==> src/rtl/key_loader_pkg.sv <==
// Shared types and constants for the serial key loader.
// Also provides a bit-serial CRC-8 step function for reference models.
package key_loader_pkg;

  localparam int         KEY_W    = 32;
  localparam int         CRC_W    = 8;
  localparam logic [7:0] CRC_POLY = 8'h07;
  localparam int         MAX_FAIL = 3;
  localparam int         CNT_W    = 6;

  typedef enum logic [2:0] {
    IDLE,
    SHIFT_KEY,
    SHIFT_CRC,
    CHECK,
    VALID,
    FAIL,
    LOCKOUT
  } state_t;

  // One MSB-first CRC step: init 0x00, no reflection, no final XOR.
  function automatic logic [7:0] crc8_next(input logic [7:0] crc, input logic din);
    logic fb;
    fb = crc[7] ^ din;
    return {crc[6:0], 1'b0} ^ (fb ? CRC_POLY : 8'h00);
  endfunction

endpackage

==> src/rtl/key_crc8.sv <==
// Bit-serial CRC-8 accumulator with synchronous clear and enable.
module key_crc8
  import key_loader_pkg::*;
#(
  parameter logic [7:0] POLY = CRC_POLY
) (
  input  logic       clk,
  input  logic       rst_n,
  input  logic       clr,
  input  logic       en,
  input  logic       din,
  output logic [7:0] crc
);

  logic [7:0] crc_q;
  logic       fb;

  assign fb = crc_q[7] ^ din;

  // NOTE: sequential state uses non-blocking assignments so every register samples pre-edge values.
  always_ff @(posedge clk or negedge rst_n) begin
    if (!rst_n) begin
      crc_q <= '0;
    end else if (clr) begin
      crc_q <= '0;
    end else if (en) begin
      crc_q <= {crc_q[6:0], 1'b0} ^ ({8{fb}} & POLY);
    end
  end

  assign crc = crc_q;

endmodule

==> src/rtl/key_loader.sv <==
// Receives a serial key + CRC-8 frame, verifies it and drives the unlock key.
// Repeated CRC failures lock the unit until reset.
module key_loader
  import key_loader_pkg::*;
(
  input  logic             clk,
  input  logic             rst_n,
  input  logic             ld_start,
  input  logic             ld_bit_valid,
  input  logic             ld_bit,
  output logic             ld_busy,
  output logic [KEY_W-1:0] key_out,
  output logic             key_valid,
  output logic             key_err,
  output logic [1:0]       fail_cnt,
  output logic             lockout
);

  localparam logic [CNT_W-1:0] KEY_LAST   = CNT_W'(KEY_W - 1);
  localparam logic [CNT_W-1:0] CRC_LAST   = CNT_W'(CRC_W - 1);
  localparam logic [1:0]       MAX_FAIL_C = 2'(MAX_FAIL);

  state_t           state_q;
  logic [CNT_W-1:0] cnt_q;
  logic [KEY_W-1:0] key_sh_q;
  logic [CRC_W-1:0] cmp_q;
  logic             cmp_full_q;
  logic [KEY_W-1:0] key_out_q;
  logic             key_valid_q;
  logic             key_err_q;
  logic [1:0]       fail_cnt_q;
  logic             lockout_q;

  logic             start_ok;
  logic             crc_en;
  logic [7:0]       crc_val;

  assign start_ok = ld_start && (state_q != LOCKOUT);
  assign crc_en   = (state_q == SHIFT_KEY) && ld_bit_valid && !ld_start;

  key_crc8 #(.POLY(CRC_POLY)) u_crc (
    .clk  (clk),
    .rst_n(rst_n),
    .clr  (start_ok),
    .en   (crc_en),
    .din  (ld_bit),
    .crc  (crc_val)
  );

  // NOTE: the shift and compare registers are reset too, so no stale key bits survive a reset.
  always_ff @(posedge clk or negedge rst_n) begin
    if (!rst_n) begin
      state_q     <= IDLE;
      cnt_q       <= '0;
      key_sh_q    <= '0;
      cmp_q       <= '0;
      cmp_full_q  <= 1'b0;
      key_out_q   <= '0;
      key_valid_q <= 1'b0;
      key_err_q   <= 1'b0;
      fail_cnt_q  <= '0;
      lockout_q   <= 1'b0;
    end else if (start_ok) begin
      // Abort whatever is in flight; an aborted frame never counts as a failure.
      state_q     <= SHIFT_KEY;
      cnt_q       <= '0;
      key_sh_q    <= '0;
      cmp_q       <= '0;
      cmp_full_q  <= 1'b0;
      key_out_q   <= '0;
      key_valid_q <= 1'b0;
      key_err_q   <= 1'b0;
    end else begin
      case (state_q)
        SHIFT_KEY: begin
          if (ld_bit_valid) begin
            key_sh_q <= {ld_bit, key_sh_q[KEY_W-1:1]};
            if (cnt_q == KEY_LAST) begin
              cnt_q   <= '0;
              state_q <= SHIFT_CRC;
            end else begin
              cnt_q <= cnt_q + 1'b1;
            end
          end
        end
        SHIFT_CRC: begin
          // The compare register settles one cycle before CHECK uses it.
          if (cmp_full_q) begin
            cmp_full_q <= 1'b0;
            state_q    <= CHECK;
          end else if (ld_bit_valid) begin
            cmp_q <= {cmp_q[CRC_W-2:0], ld_bit};
            if (cnt_q == CRC_LAST) begin
              cnt_q      <= '0;
              cmp_full_q <= 1'b1;
            end else begin
              cnt_q <= cnt_q + 1'b1;
            end
          end
        end
        CHECK: begin
          if (crc_val == cmp_q) begin
            key_out_q   <= key_sh_q;
            key_valid_q <= 1'b1;
            fail_cnt_q  <= '0;
            state_q     <= VALID;
          end else begin
            key_err_q <= 1'b1;
            if (fail_cnt_q == MAX_FAIL_C - 2'd1) begin
              fail_cnt_q <= MAX_FAIL_C;
              lockout_q  <= 1'b1;
              state_q    <= LOCKOUT;
            end else begin
              fail_cnt_q <= fail_cnt_q + 2'd1;
              state_q    <= FAIL;
            end
          end
        end
        default: ;
      endcase
    end
  end

  assign ld_busy   = (state_q == SHIFT_KEY) || (state_q == SHIFT_CRC) || (state_q == CHECK);
  assign key_out   = key_out_q;
  assign key_valid = key_valid_q;
  assign key_err   = key_err_q;
  assign fail_cnt  = fail_cnt_q;
  assign lockout   = lockout_q;

endmodule

==> config.mk <==
export PLATFORM = ihp-sg13g2
export DESIGN_NAME = key_loader
export DESIGN_NICKNAME = d
export VERILOG_FILES = /design/src/rtl/key_loader_pkg.sv /design/src/rtl/key_crc8.sv /design/src/rtl/key_loader.sv
export SDC_FILE = /design/constraint.sdc
export NUM_CORES = 1
export LEC_CHECK = 0
export ABC_AREA = 1
export BUFFER_PORTS_ARGS = -buffer_cell sg13g2_buf_4
export CAP_MARGIN = 5
export CORE_UTILIZATION = 52
export DETAILED_ROUTE_END_ITERATION = 10
export PLACE_DENSITY_LB_ADDON = 0.15
export SYNTH_ARGS = -nofsm -noshare
export SYNTH_HDL_FRONTEND = slang
export SYNTH_SLANG_ARGS = --single-unit
export TNS_END_PERCENT = 50
==> constraint.sdc <==
create_clock -name clk -period 1.2 [get_ports clk]
set_clock_uncertainty 0.15 [all_clocks]
set_input_delay 0.24 -clock clk [delete_from_list [all_inputs] [get_ports clk]]
set_output_delay 0.24 -clock clk [all_outputs]
set_load 0.02 [all_outputs]
### Yosys cells after proc, flatten, opt, wreduce, memory -nomap -nowiden

Index checks and enable logic that the tools add are counted.

| cells by class | value |
|---|---|
| add/sub/neg operators | 2 |
| equal/unequal tests | 15 |
| mux-type cells | 39 |
| bitwise gates (word level) | 4 |
| reduce and logical (&&, ||, !) cells | 22 |

Operators with widths:

| cell | number |
|---|---|
| 32-bit two-way mux | 6 |
| 8-bit two-way mux | 6 |
| 6-bit two-way mux | 6 |
| 3-bit != test, second input constant | 5 |
| 3-bit two-way mux | 4 |
| 6-bit one-hot mux with 2 select lines | 1 |
| 4-bit AND reduction | 3 |
| 2-bit nonzero test | 6 |
| 1-bit two-way mux | 11 |
| 3-bit one-hot mux with 3 select lines | 1 |
| 8-bit equality test | 1 |
| 2-bit two-way mux | 4 |
| 2-bit AND reduction | 4 |
| 8-bit by 3-bit bitwise XOR with 8-bit output | 1 |
| 6-bit by 1-bit adder with 6-bit output, second input constant | 1 |
| 3-bit by 2-bit equality test with 1-bit output, second input constant | 2 |
| 6-bit by 3-bit equality test with 1-bit output, second input constant | 1 |
| 6-bit by 5-bit equality test with 1-bit output, second input constant | 1 |
| 4-bit nonzero test | 1 |
| 3-bit by 1-bit equality test with 1-bit output, second input constant | 1 |
| 1-bit logical AND | 3 |
| 3-bit by 2-bit != test with 1-bit output, second input constant | 1 |
| 3-bit AND reduction | 1 |
| 3-bit nonzero test | 1 |
| 8 further kinds | 10 |

| word-level totals | value |
|---|---|
| bits in registers | 95 |
| bits of input ports | 5 |
| output and inout bits | 38 |
| word-level logic and storage cells | 93 |

### Logic depth before layout (Yosys ltp)

Gate-level depths: netlist of the first run.

| logic depth | value |
|---|---|
| depth after elaboration | 6 |
| depth in mapped cells | 10 |
| gate-level depth less buffers | 9 |

### By module

From an unflattened synthesis of the first run, not the netlist that was laid out.

| second synthesis, totals | value |
|---|---|
| cells, all modules | 507 |
| area total of the unflattened synthesis | 7896.2 um2 |

By module, submodules not included:

| module | instances | cells each | area each (um2) | seq. area each (um2) |
|---|---|---|---|---|
| key_loader | 1 | 463 | 7228.5 | 4262.0 |
| key_crc8 | 1 | 44 | 667.7 | 391.9 |

### Worst setup path after synthesis of the first run

Ideal clock, no wire load.

| timing path | value |
|---|---|
| path kind | register to register |
| start | reg u_crc.crc_q[7] (netlist: u_crc.crc[7]) |
| end | reg key_out_q[10] (netlist: key_out[10]) |
| setup time | 0.122 ns |
| arrival time | 0.873 ns |
| data required time | 0.928 ns |
| path slack | 0.054 ns |
| cell stages (with the launch flop) | 11 |
| buffers on the path | 2 |
| period minus slack after synthesis | 1.146 ns |
| path through | dfrbpq_1 xnor2_1 nand2_1 nor2_2 nand2_2 nor2_2 nor2_2 buf_16 buf_16 nand2_1 o21ai_1 |

| between the ends | value |
|---|---|
| word-level cells in the longest chain between the ends | 3 |

Ends and longest elaborated chain:

| element | line | text |
|---|---|---|
| start, declared | key_crc8.sv:15 | `logic [7:0] crc_q;` |
| start signal, assigned | key_crc8.sv:27 | `crc_q <= {crc_q[6:0], 1'b0} ^ ({8{fb}} & POLY);` |
| 8-bit equality test | key_loader.sv:102 | `if (crc_val == cmp_q) begin` |
| 2-bit nonzero test (no line) | - |  |
| 2-bit AND reduction (no line) | - |  |
| end signal, assigned | key_loader.sv:103 | `key_out_q <= key_sh_q;` |
| end, declared | key_loader.sv:28 | `logic [KEY_W-1:0] key_out_q;` |

Every way passes these cells.
A chain may end at the register's enable or synchronous reset.

### Final worst setup path of the first run

| timing path | value |
|---|---|
| start | reg state_q[2] |
| end | out ld_busy |

| between the ends | value |
|---|---|
| word-level cells in the longest chain between the ends | 3 |
| elaborated cells on any way between the ends | 5 |
| those cells by class | eq/ne (3); reduce/logical (2) |

Ends and longest elaborated chain:

| element | line | text |
|---|---|---|
| start, declared | key_loader.sv:23 | `state_t state_q;` |
| start signal, assigned | key_loader.sv:53 | `state_q <= IDLE;` |
| start signal, assigned | key_loader.sv:65 | `state_q <= SHIFT_KEY;` |
| start signal, assigned | key_loader.sv:80 | `state_q <= SHIFT_CRC;` |
| 3-bit by 1-bit equality test with 1-bit output or 3-bit by 2-bit equality test with 1-bit output (tied branches) | key_loader.sv:124 | `assign ld_busy = (state_q == SHIFT_KEY) \|\| (state_q == SHIFT_CRC) \|\| (state_q == CHECK);` |
| 1-bit logical OR | key_loader.sv:124 |  |
| 1-bit logical OR * | key_loader.sv:124 |  |
| end, declared | key_loader.sv:11 | `output logic ld_busy,` |

Mark *: on every way between the ends. The rest lies on a longest branch, timed or not.

==> flow_summary_export.csv, run 1 <==
group,metric,value,unit
finish,layout_commonest_cell,"o21ai_1",
yosys,yosys_warnings,1,
clock_network,cts_sinks,95,
floorplanning,core-area,14300,sq um
yosys,synth_fp_nets,435,
global_routing,use_metal4,0,%
setup_path,cp_data_arrival_time,0.85,ns
clock_network,htreeDepth,4,
yosys,syn_inst,430,
timing,drv_fanout,1,
placed_design,hpwl,9340,um
timing,hold_ws,0.0640,ns
hold_path,holdPathEnd,"cmp_full_q",
clock_network,cts_buffers,17,
power,total_power,8.22,mW
setup_path,reg2reg_to,"key_out[13]",
setup_path,worstSetupPathType,"register to output pin",
finish,nets,576,
hold_path,hold_path_class,"primary input to register",
placed_design,port_buffers,42,
setup_path,timing.rr.start,"state_q[1]",
finish,postLayoutCoreUtil,68.6,%
timing,period_share,103,%
yosys,synthesis.area,7770,sq um
setup_path,worst_setup_path_end_kind,"output pin",
finish,drive_above_1_share,32.3,%
routing,detail_route.wl_per_cell,22.1,um
floorplanning,io-pin-count,43,
power,power_leakage,360,nW
finish,antennaDiodeCount,0,
job,cap_violations,0,
setup_path,critPathMostFrequentCell,"nand2_2",
routing,num_vias,3223,
floorplanning,initial_core_util,54.4,%
yosys,synth_comb_area_leader,"simple AND/OR/NAND/NOR gates",
routing,drtIter0Drc,138,
placed_design,routabilityCongestion,0.474,
outcome,status,"complete, but fails checks",
finish,finalNonFillerCells,570,
yosys,synthMuxAreaShare,0,%
yosys,synthXorXnorAreaFrac,2.24,%
clock_network,cts_tree,"done",
routing,drc,0,
timing,maxSlewHeadroom,90.7,%
setup_path,slowest_stage,"dfrbpq_2",
floorplanning,row_count,31,
global_routing,grt_max_degree,17,
timing,tightestPinTransition,0.234,ns
floorplanning,fp.dieW,157,um
clock_network,cts_buffer_depth,2,
hold_path,holdPathStages,5,
timing,setup_viol,6,
timing,setup_ws,-0.0370,ns
global_routing,overflow,0,
global_routing,grt_pass1_vias,3345,
setup_path,r2r_cells,8,
global_routing,grt.metal2_usage,17.9,%
routing,viasPerCell,5.65,
clock_network,clkTransAtPathRegs,0.03,ns
yosys,seq_area_frac_synth,59.9,%
floorplanning,die_area,24700,sq um
routing,drtPass1Iterations,4,
finish,area_growth,26.2,%
timing,report.final.hold_viol_count,0,
setup_path,max_stage_delay,0.21,ns
clock_network,clk_latency,0.33,ns
hold_path,hold_start,"ld_bit_valid",
floorplanning,n_tap_cell,0,
global_routing,grt_pass1_wl,20000,um
yosys,synth_area_per_cell,18.1,sq um
setup_path,cp_cell_sequence,"inv_4 > nand2_2 > buf_2 > nand2_2 > buf_8",
global_routing,top_usage_layer,"Metal2",
yosys,synth_compound_area_share,11.1,%
timing,timing.fmax,808,MHz
outcome,violations,"max-fanout violations, negative setup slack",
clock_network,cts-root-buf,"buf_4",
placed_design,placed_cells,536,
setup_path,crit_required,0.81,ns
setup_path,reg2reg_slack,-0.01,ns
finish,most-common-layout-cells,"o21ai_1 (89), nand2_1 (88), dfrbpq_1 (85), buf_4 (50), buf_1 (49)",
timing,report.final.slew_viol_count,0,
global_routing,grt_use_metal3,11.1,%
yosys,yosys.area_share.simple,18.0,%
power,power.density,838,nW/um^2
timing,period_needed,1.24,ns
floorplanning,die_h,157,um
global_routing,antenna_found_initial,0,
setup_path,path_max_fanout,3,
yosys,synth_cell_types,24,
routing,ant_nets,0,
global_routing,grt_usage,7.06,%
routing,routed_wl,12600,um
yosys,ys_ff_latch,95,
setup_path,crit_path_start_kind,"register",
timing,rsz0062_at_grt,"yes",
power,vdd_drop_max,10300,uV
==> cell type report <==
class / instances / area [sq um]
inverter: 31 / 192
sequential: 95 / 4670
multi-input combinational: 284 / 2580
fill: 655 / 4480
clock inverter: 1 / 5.44
clock buffer: 17 / 392
timing repair buffer: 142 / 1960
==> cells by family after synthesis <==
kind of cell           count (synthesis)
buffers and inverters                 51
AO/OA/AOI/OAI                         95
AND/OR/NAND/NOR                      177
flip-flops                            95
XOR/XNOR                              12
==> Yosys cell counts <==
library cell  count  area (sq um)
nand3_1          17           154
a22oi_1           1          10.8
inv_1            25           136
buf_1             2          14.5
a21oi_1           5          45.4
nand2_2           8          87.1
buf_16            7           318
nand4_1           2          21.8
nor2b_1           1          9.07
dfrbpq_1         95          4650
buf_2             6          54.4
xor2_1            3          43.5
nor2b_2           1          12.7
nand2_1         123           893
o21ai_1          89           807
buf_8             4          94.3
nor3_1            3          27.2
nand2b_1          2          18.1
inv_2             5          36.3
nor2_1           12          87.1
nor2_2            8          87.1
buf_4             1          14.5
xnor2_1           9           131
inv_4             1          10.9
==> how the worst max path moves through the flow <==
stage,from,endpoint,slack [ns]
finish,state_q[2],ld_busy,-0.04
detailed placement,state_q[1],key_sh_q[22],-0.09
global placement,state_q[2],key_sh_q[15],-0.07
global route,state_q[1],key_out[2],-0.11
CTS,state_q[2],ld_busy,-0.04
floorplan,u_crc.crc[7],key_out[10],0.05
==> sequential cells by signal, indices dropped and copies added (netlist names) <==
register,count
key_sh_q,32
state_q,3
fail_cnt,2
cmp_q,8
key_err,1
key_out,32
key_valid,1
cnt_q,6
lockout,1
u_crc.crc,8
cmp_full_q,1
==> worst max-delay path, delay by kind of cell (launching register included) <==
| family | cells | cell delay, ns |
|---|---|---|
| flip-flops | 1 | 0.21 |
| buffers and inverters | 3 | 0.21 |
| AND/OR/NAND/NOR | 2 | 0.11 |
==> power by group <==
part	switching (mW)	internal, mW
Sequential	0.0965	4.57
Combinational	0.907	0.890
Clock	0.740	1.01
Total	1.74	6.47
==> metal layers <==
layer | up-vias | routed length (um)
Metal3 | 39 | 5200
Metal5 | - | 0
Metal1 | 1750 | -
Metal4 | 0 | 159
Metal2 | 1434 | 7230
==> through the flow <==
step                      setup TNS, ns  instance area [sq um]  worst slack [ns]
final                           -0.0653                   9810           -0.0370
after global routing              -4.15                   9810            -0.109
after CTS                        -0.369                   9180           -0.0388
after detailed placement          -3.03                   8670           -0.0914
after global placement            -1.89                   8670           -0.0654
after floorplan                       0                   7770            0.0545
==> repair_timing <==
item / in CTS / in global routing
setup buffers: 2 / 12
gates resized for setup: 17 / 86
setup endpoints to repair: 59 / 85
hold buffers: 2 / 0
pin swaps: 1 / 18
endpoints found under the hold margin: 3 / 0
gates cloned: 0 / 0
(Power assumes the default switching activity.)
==> run 2, diff against run 1 <==
--- a/config.mk
+++ b/config.mk
@@ -9,8 +9,11 @@
 export BUFFER_PORTS_ARGS = -buffer_cell sg13g2_buf_4
 export CAP_MARGIN = 5
 export CORE_UTILIZATION = 52
+export CTS_CLUSTER_SIZE = 8
 export DETAILED_ROUTE_END_ITERATION = 10
+export MAX_ROUTING_LAYER = Metal4
 export PLACE_DENSITY_LB_ADDON = 0.15
+export SETUP_SLACK_MARGIN = 0.15
 export SYNTH_ARGS = -nofsm -noshare
 export SYNTH_HDL_FRONTEND = slang
 export SYNTH_SLANG_ARGS = --single-unit
==> run 2 against run 1 <==
The run still ends with max-fanout violations, negative setup slack unresolved. Count of clock-buffer cells in the layout rose by 13. Final area rose by 13%. Core utilization rose by 8.9 points. Non-clock buffer count rose by 10. Global-route usage rose by 3.6 points. Maximum frequency fell by 3.6%. Clock power rose by 11%. Setup slack got worse by 0.046 ns. Hold slack got worse by 0.0057 ns. Sequential power barely moved. Combinational power rose by 33%.
==> flow_summary_export.csv, run 2 (synthesis results as in run 1) <==
group,metric,value,unit
timing,setup_viol,36,
timing,maxSlewHeadroom,92.4,%
timing,rsz0062_at_grt,"yes",
hold_path,hold_start,"ld_bit_valid",
setup_path,reg2reg_slack,-0.08,ns
timing,drv_fanout,1,
floorplanning,io-pin-count,43,
placed_design,dpl_cell_area,8860,sq um
routing,num_vias,3573,
timing,period_share,107,%
routing,metal3_wirelength,6040,um
finish,postLayoutCoreUtil,77.6,%
setup_path,cp_data_arrival_time,1.32,ns
placed_design,hpwl,9670,um
timing,report.final.slew_viol_count,0,
routing,drtPass1Iterations,4,
placed_design,port_buffers,42,
setup_path,worst_setup_path_end_kind,"register",
placed_design,dp_slack,-0.0676,ns
setup_path,cp_cell_sequence,"xnor2_1 > nand2_1 > nor2_2 > nand2_2 > nor2_2 > nor2_2 > buf_8 > buf_16 > o21ai_1",
power,total_power,9.03,mW
finish,nets,586,
clock_network,cts-root-buf,"buf_4",
global_routing,grt_pass1_vias,3438,
job,cap_violations,0,
setup_path,crit_required,1.24,ns
global_routing,grt_usage,10.6,%
setup_path,cp-startpoint,"cmp_q[0]",
global_routing,grt_pass1_wl,21900,um
global_routing,antenna_found_initial,0,
timing,report.final.hold_viol_count,0,
power,power_leakage,333,nW
outcome,violations,"max-fanout violations, negative setup slack",
setup_path,max_stage_delay,0.19,ns
finish,drive_above_1_share,48.2,%
setup_path,slowest_stage,"dfrbpq_2",
routing,drtIter0Drc,235,
routing,metal2Wirelength,9360,um
routing,detail_route.wl_per_cell,26.8,um
clock_network,cts_buffers,17,
setup_path,timing.rr.start,"cmp_q[0]",
clock_network,cts_tree,"done",
finish,register_area,4750,sq um
power,power.density,815,nW/um^2
setup_path,r2r_cells,9,
floorplanning,core-area,14300,sq um
routing,viasPerCell,6.03,
hold_path,hold_path_class,"primary input to register",
hold_path,holdPathStages,5,
timing,timing.fmax,780,MHz
hold_path,holdPathEnd,"cmp_full_q",
clock_network,cts_buffer_depth,2,
finish,fin_area,11100,sq um
finish,area_growth,42.7,%
floorplanning,initial_core_util,54.4,%
floorplanning,die_h,157,um
timing,setup_ws,-0.0827,ns
setup_path,crit_path_start_kind,"register",
routing,routed_wl,15900,um
finish,multi_input_area,2760,sq um
floorplanning,fp.dieW,157,um
clock_network,clkTransAtPathRegs,0.04,ns
finish,fillers,504,
global_routing,grt_max_degree,17,
global_routing,overflow,0,
clock_network,htreeDepth,4,
outcome,status,"complete, but fails checks",
setup_path,worstSetupPathType,"register to register",
placed_design,routabilityCongestion,0.572,
finish,antennaDiodeCount,0,
floorplanning,row_count,31,
setup_path,reg2reg_to,"key_out[24]",
floorplanning,die_area,24700,sq um
power,vdd_drop_max,16800,uV
timing,tightestPinTransition,0.191,ns
finish,most-common-layout-cells,"o21ai_1 (89), nand2_2 (86), buf_8 (72), buf_1 (57), dfrbpq_2 (51)",
routing,routed-wl-metal4,507,um
setup_path,path_max_fanout,8,
routing,ant_nets,0,
clock_network,cts_sinks,95,
setup_path,critPathMostFrequentCell,"nor2_2",
floorplanning,n_tap_cell,0,
routing,drc,0,
clock_network,clk_latency,0.34,ns
finish,layout_commonest_cell,"o21ai_1",
timing,period_needed,1.28,ns
-- run 2: cell types whose count changed in the layout (fill, tap and decap cells not counted), moves of 2 or more --
cell,change
a21oi_1,-2
buf_1,+8
buf_4,-36
nor2_1,-2
buf_16,+13
buf_8,+38
nand2_2,+43
a21oi_2,+2
dfrbpq_2,+41
dfrbpq_1,-41
nand2_1,-43
nor2_2,+2
-- run 2: critical path, delay by kind of cell (launching register included) --
family          cells  cell delay (ns)
compound gates      1             0.12
xor+xnor            1             0.09
buf+inv             2             0.19
flops               1             0.19
simple gates        5             0.41
-- run 2: per-layer routing --
metal | share of wire (%) | track usage (%)
Metal4 | 3.2 | 0
Metal5 | 0 | -
Metal3 | 38 | 11.0
Metal2 | 59 | 20.8
-- run 2: final cells by class --
type,instances,share of cell area (%)
Multi-Input combinational cell,284,24.9
Clock inverter,1,0.0491
Sequential cell,95,42.8
Clock buffer,30,4.39
Timing Repair Buffer,152,26.1
Inverter,31,1.78
-- run 2: worst max path at each step --
| stage | endpoint | slack, ns | depth (start not counted) |
|---|---|---|---|
| finish | key_out[24] | -0.08 | 9 |
| CTS | ld_busy | -0.04 | 5 |
| floorplan | key_out[23] | 0.06 | 10 |
| detailed placement | key_sh_q[2] | -0.07 | 8 |
| global placement | key_out[30] | 0.001 | 10 |
| global route | key_out[24] | -0.16 | 9 |
-- run 2: through the flow --
| stage | hold WS (ns) | setup TNS [ns] | std cells |
|---|---|---|---|
| floorplan | 0.117 | 0 | 430 |
| global placement | 0.121 | 0 | 532 |
| detailed placement | 0.127 | -1.10 | 532 |
| CTS | 0.0419 | -0.206 | 580 |
| global route | 0.0681 | -4.47 | 593 |
| finish | 0.0583 | -1.10 | 593 |
-- run 2: repair_timing --
action / in CTS / in global routing
hold endpoints to repair: 5 / 0
resized for setup: 103 / 123
endpoints found under the setup margin: 111 / 133
hold buffers: 2 / 0
pin swaps: 19 / 36
setup buffers: 15 / 13
-- run 2: report_power, final --
group	total [mW]	internal, mW	switching [mW]
combinational	2.39	1.31	1.08
clock	1.94	1.13	0.812
sequential	4.70	4.59	0.114
==> run 3, diff against run 2 <==
--- a/config.mk
+++ b/config.mk
@@ -8,7 +8,7 @@
 export ABC_AREA = 1
 export BUFFER_PORTS_ARGS = -buffer_cell sg13g2_buf_4
 export CAP_MARGIN = 5
-export CORE_UTILIZATION = 52
+export CORE_UTILIZATION = 55
 export CTS_CLUSTER_SIZE = 8
 export DETAILED_ROUTE_END_ITERATION = 10
 export MAX_ROUTING_LAYER = Metal4
@@ -16,5 +16,6 @@
 export SETUP_SLACK_MARGIN = 0.15
 export SYNTH_ARGS = -nofsm -noshare
 export SYNTH_HDL_FRONTEND = slang
+export SYNTH_HIERARCHICAL = 1
 export SYNTH_SLANG_ARGS = --single-unit
 export TNS_END_PERCENT = 50
==> constraint.sdc (replaced) <==
create_clock -name clk -period 1.6 [get_ports clk]
set_clock_uncertainty 0.15 [all_clocks]
set_input_delay 0.32 -clock clk [delete_from_list [all_inputs] [get_ports clk]]
set_output_delay 0.32 -clock clk [all_outputs]
set_load 0.02 [all_outputs]
==> run 3 against run 2 <==
The run ends with max-fanout violations unresolved. Largest power group unchanged. Critical endpoint is now ld_busy. Count of clock-buffer cells in the layout is 13 lower. Final area is 17% lower. Critical path depth is 6 lower. Clock power is 32% lower. Wire length is 21% lower.
==> flow_summary_export.csv, run 3 <==
group,metric,value,unit
outcome,status,"complete, but fails checks",
outcome,violations,"max-fanout violations",
setup_path,worst_setup_path_end_kind,"output pin",
timing,drv_fanout,1,
timing,maxSlewHeadroom,90.9,%
finish,register_area,4660,sq um
clock_network,clkTransAtPathRegs,0.04,ns
routing,drtPass1Iterations,4,
routing,ant_nets,0,
timing,period_share,87.2,%
finish,nets,603,
floorplanning,n_tap_cell,0,
power,netSwitchingPower,1.23,mW
routing,viasPerCell,5.65,
routing,routed_wl,12500,um
finish,most-common-layout-cells,"nand2_1 (157), dfrbpq_1 (94), inv_1 (65), o21ai_1 (53), nor2_1 (50)",
floorplanning,io-pin-count,43,
placed_design,routabilityCongestion,0.569,
setup_path,worstSetupPathType,"register to output pin",
timing,report.final.slew_viol_count,0,
floorplanning,core-area,14000,sq um
setup_path,max_stage_delay,0.21,ns
timing,tightestPinTransition,0.229,ns
yosys,ys_ff_latch,95,
power,clock_power_share,22.8,%
job,cap_violations,0,
power,power.density,633,nW/um^2
routing,topRoutingLayerUsed,"Metal4",
global_routing,overflow,0,
floorplanning,die_area,24000,sq um
routing,drc,0,
finish,antennaDiodeCount,0,
yosys,synthesis.area,7900,sq um
finish,postLayoutCoreUtil,65.3,%
finish,multi_input_area,2680,sq um
yosys,synth_area_per_cell,15.6,sq um
setup_path,crit_required,1.13,ns
power,power.internal,4.56,mW
yosys,yosysTopAreaCell,"dfrbpq_1",
floorplanning,fp.dieW,155,um
finish,area_growth,15.8,%
global_routing,grt_usage,10.4,%
routing,metal2Wirelength,7000,um
floorplanning,die_h,155,um
clock_network,htreeDepth,4,
yosys,yosys_warnings,4,
setup_path,slowest_stage,"dfrbpq_1",
finish,fillers,732,
floorplanning,initial_core_util,56.4,%
timing,report.final.hold_viol_count,0,
routing,num_vias,3374,
timing,setup_viol,0,
yosys,synth.most_common_cell,"nand2_1",
hold_path,hold_path_class,"primary input to register",
yosys,syn_inst,507,
global_routing,antenna_found_initial,0,
global_routing,grt_pass1_wl,21100,um
power,p_seq_share,61.4,%
finish,layout_commonest_cell,"nand2_1",
yosys,synth_common_cells,"nand2_1 (159), dfrbpq_1 (95), inv_1 (65)",
power,p_sw_share,21.2,%
yosys,synth_cell_types,24,
power,power_leakage,350,nW
yosys,yosys_most_used_dff,"dfrbpq_1",
setup_path,cp_data_arrival_time,0.93,ns
clock_network,clk_latency,0.33,ns
timing,rsz0062_at_grt,"yes",
routing,routed-wl-metal4,307,um
setup_path,crit_path_start_kind,"register",
setup_path,crit_buf_inv,2,
clock_network,cts_tree,"done",
global_routing,grt_max_degree,17,
setup_path,cp_cell_sequence,"inv_1 > a21oi_1 > buf_4",
yosys,yosysTopAreaCellShare,58.9,%
placed_design,hpwl,9630,um
timing,period_needed,1.40,ns
yosys,seq_area_frac_synth,58.9,%
timing,timing.fmax,717,MHz
setup_path,critPathTopFamily,"buffers and inverters",
floorplanning,row_count,31,
setup_path,path_max_fanout,4,
routing,drtIter0Drc,237,
power,p_comb_share,15.9,%
power,vdd_drop_max,10900,uV
clock_network,cts_buffers,17,
placed_design,port_buffers,42,
routing,metal3_wirelength,5220,um
yosys,synthTopCellsByArea,"dfrbpq_1 (59%), nand2_1 (15%), o21ai_1 (6.1%)",
global_routing,grt_pass1_vias,3589,
yosys,synth_fp_nets,512,
clock_network,cts_buffer_depth,2,
finish,drive_above_1_share,16.1,%
clock_network,cts-hold-fix-buffers,0,
clock_network,cts_sinks,95,
clock_network,cts-root-buf,"buf_4",
timing,finalSetupTns,0,ns
routing,detail_route.wl_per_cell,21.0,um
run 3: final cells by class:
| class | instances | share of cell area, % |
|---|---|---|
| inverters | 69 | 4.25 |
| repair buffers | 90 | 11.2 |
| flip-flops and latches | 95 | 50.9 |
| clock inverters | 1 | 0.0595 |
| multi-input cells | 325 | 29.3 |
| clock buffers | 17 | 4.29 |
run 3: per-layer routing:
metal   vias up  track usage, %
Metal3       64            11.1
Metal4        0           0.152
Metal1     1817               -
Metal5        -               -
Metal2     1493            19.9
run 3: repair_timing:
item,4_1_cts,5_1_grt
setup endpoints to repair,0,57
endpoints found under the hold margin,0,0
resized for setup,0,9
setup buffers,0,4
run 3: worst paths after layout:
path                              from            to  slack [ns]  cells after the start
min in group asynchronous        rst_n      cnt_q[2]        0.05                      1
setup / recovery            state_q[1]       ld_busy        0.20                      3
hold / removal                  ld_bit  key_sh_q[31]        0.03                      3
hold reg to reg            key_out[24]   key_out[24]        0.14                      2
max in group asynchronous        rst_n    state_q[1]        0.81                      3
setup reg to reg            state_q[1]   key_out[20]        0.26                      8
run 3: kinds of logic after synthesis:
logic type / share of synthesized area (%)
buf+inv: 7.28
compound gates: 7.56
simple gates: 24.1
mux: 0.230
flops: 58.9
xor+xnor: 1.84
run 3: stage by stage:
stage | hold WS (ns) | power, mW | instances | cell area (sq um) | setup slack, ns
global placement | 0.127 | 4.47 | 575 | 8690 | 0.221
global route | 0.00450 | 6.03 | 597 | 9140 | 0.122
CTS | 0.0239 | 5.80 | 593 | 9090 | 0.187
finish | 0.0275 | 5.78 | 597 | 9140 | 0.204
floorplan | 0.126 | 4.16 | 507 | 7900 | 0.315
detailed placement | 0.131 | 4.49 | 575 | 8690 | 0.188
run 3: tightest hold or removal path, cell delays in order:
cell and delay, ns:
buf_4 0.07, nand3_1 0.05, o21ai_1 0.04
run 3: power by group through the flow:
stage          combinational (mW)  sequential (mW)  clock [mW]
6_report                    0.919             3.55        1.32
5_1_grt                      1.03             3.57        1.43
4_1_cts                     0.905             3.55        1.34
3_5_place_dp                0.905             3.58           0
3_3_place_gp                0.886             3.58           0
2_1_floorplan               0.569             3.59           0
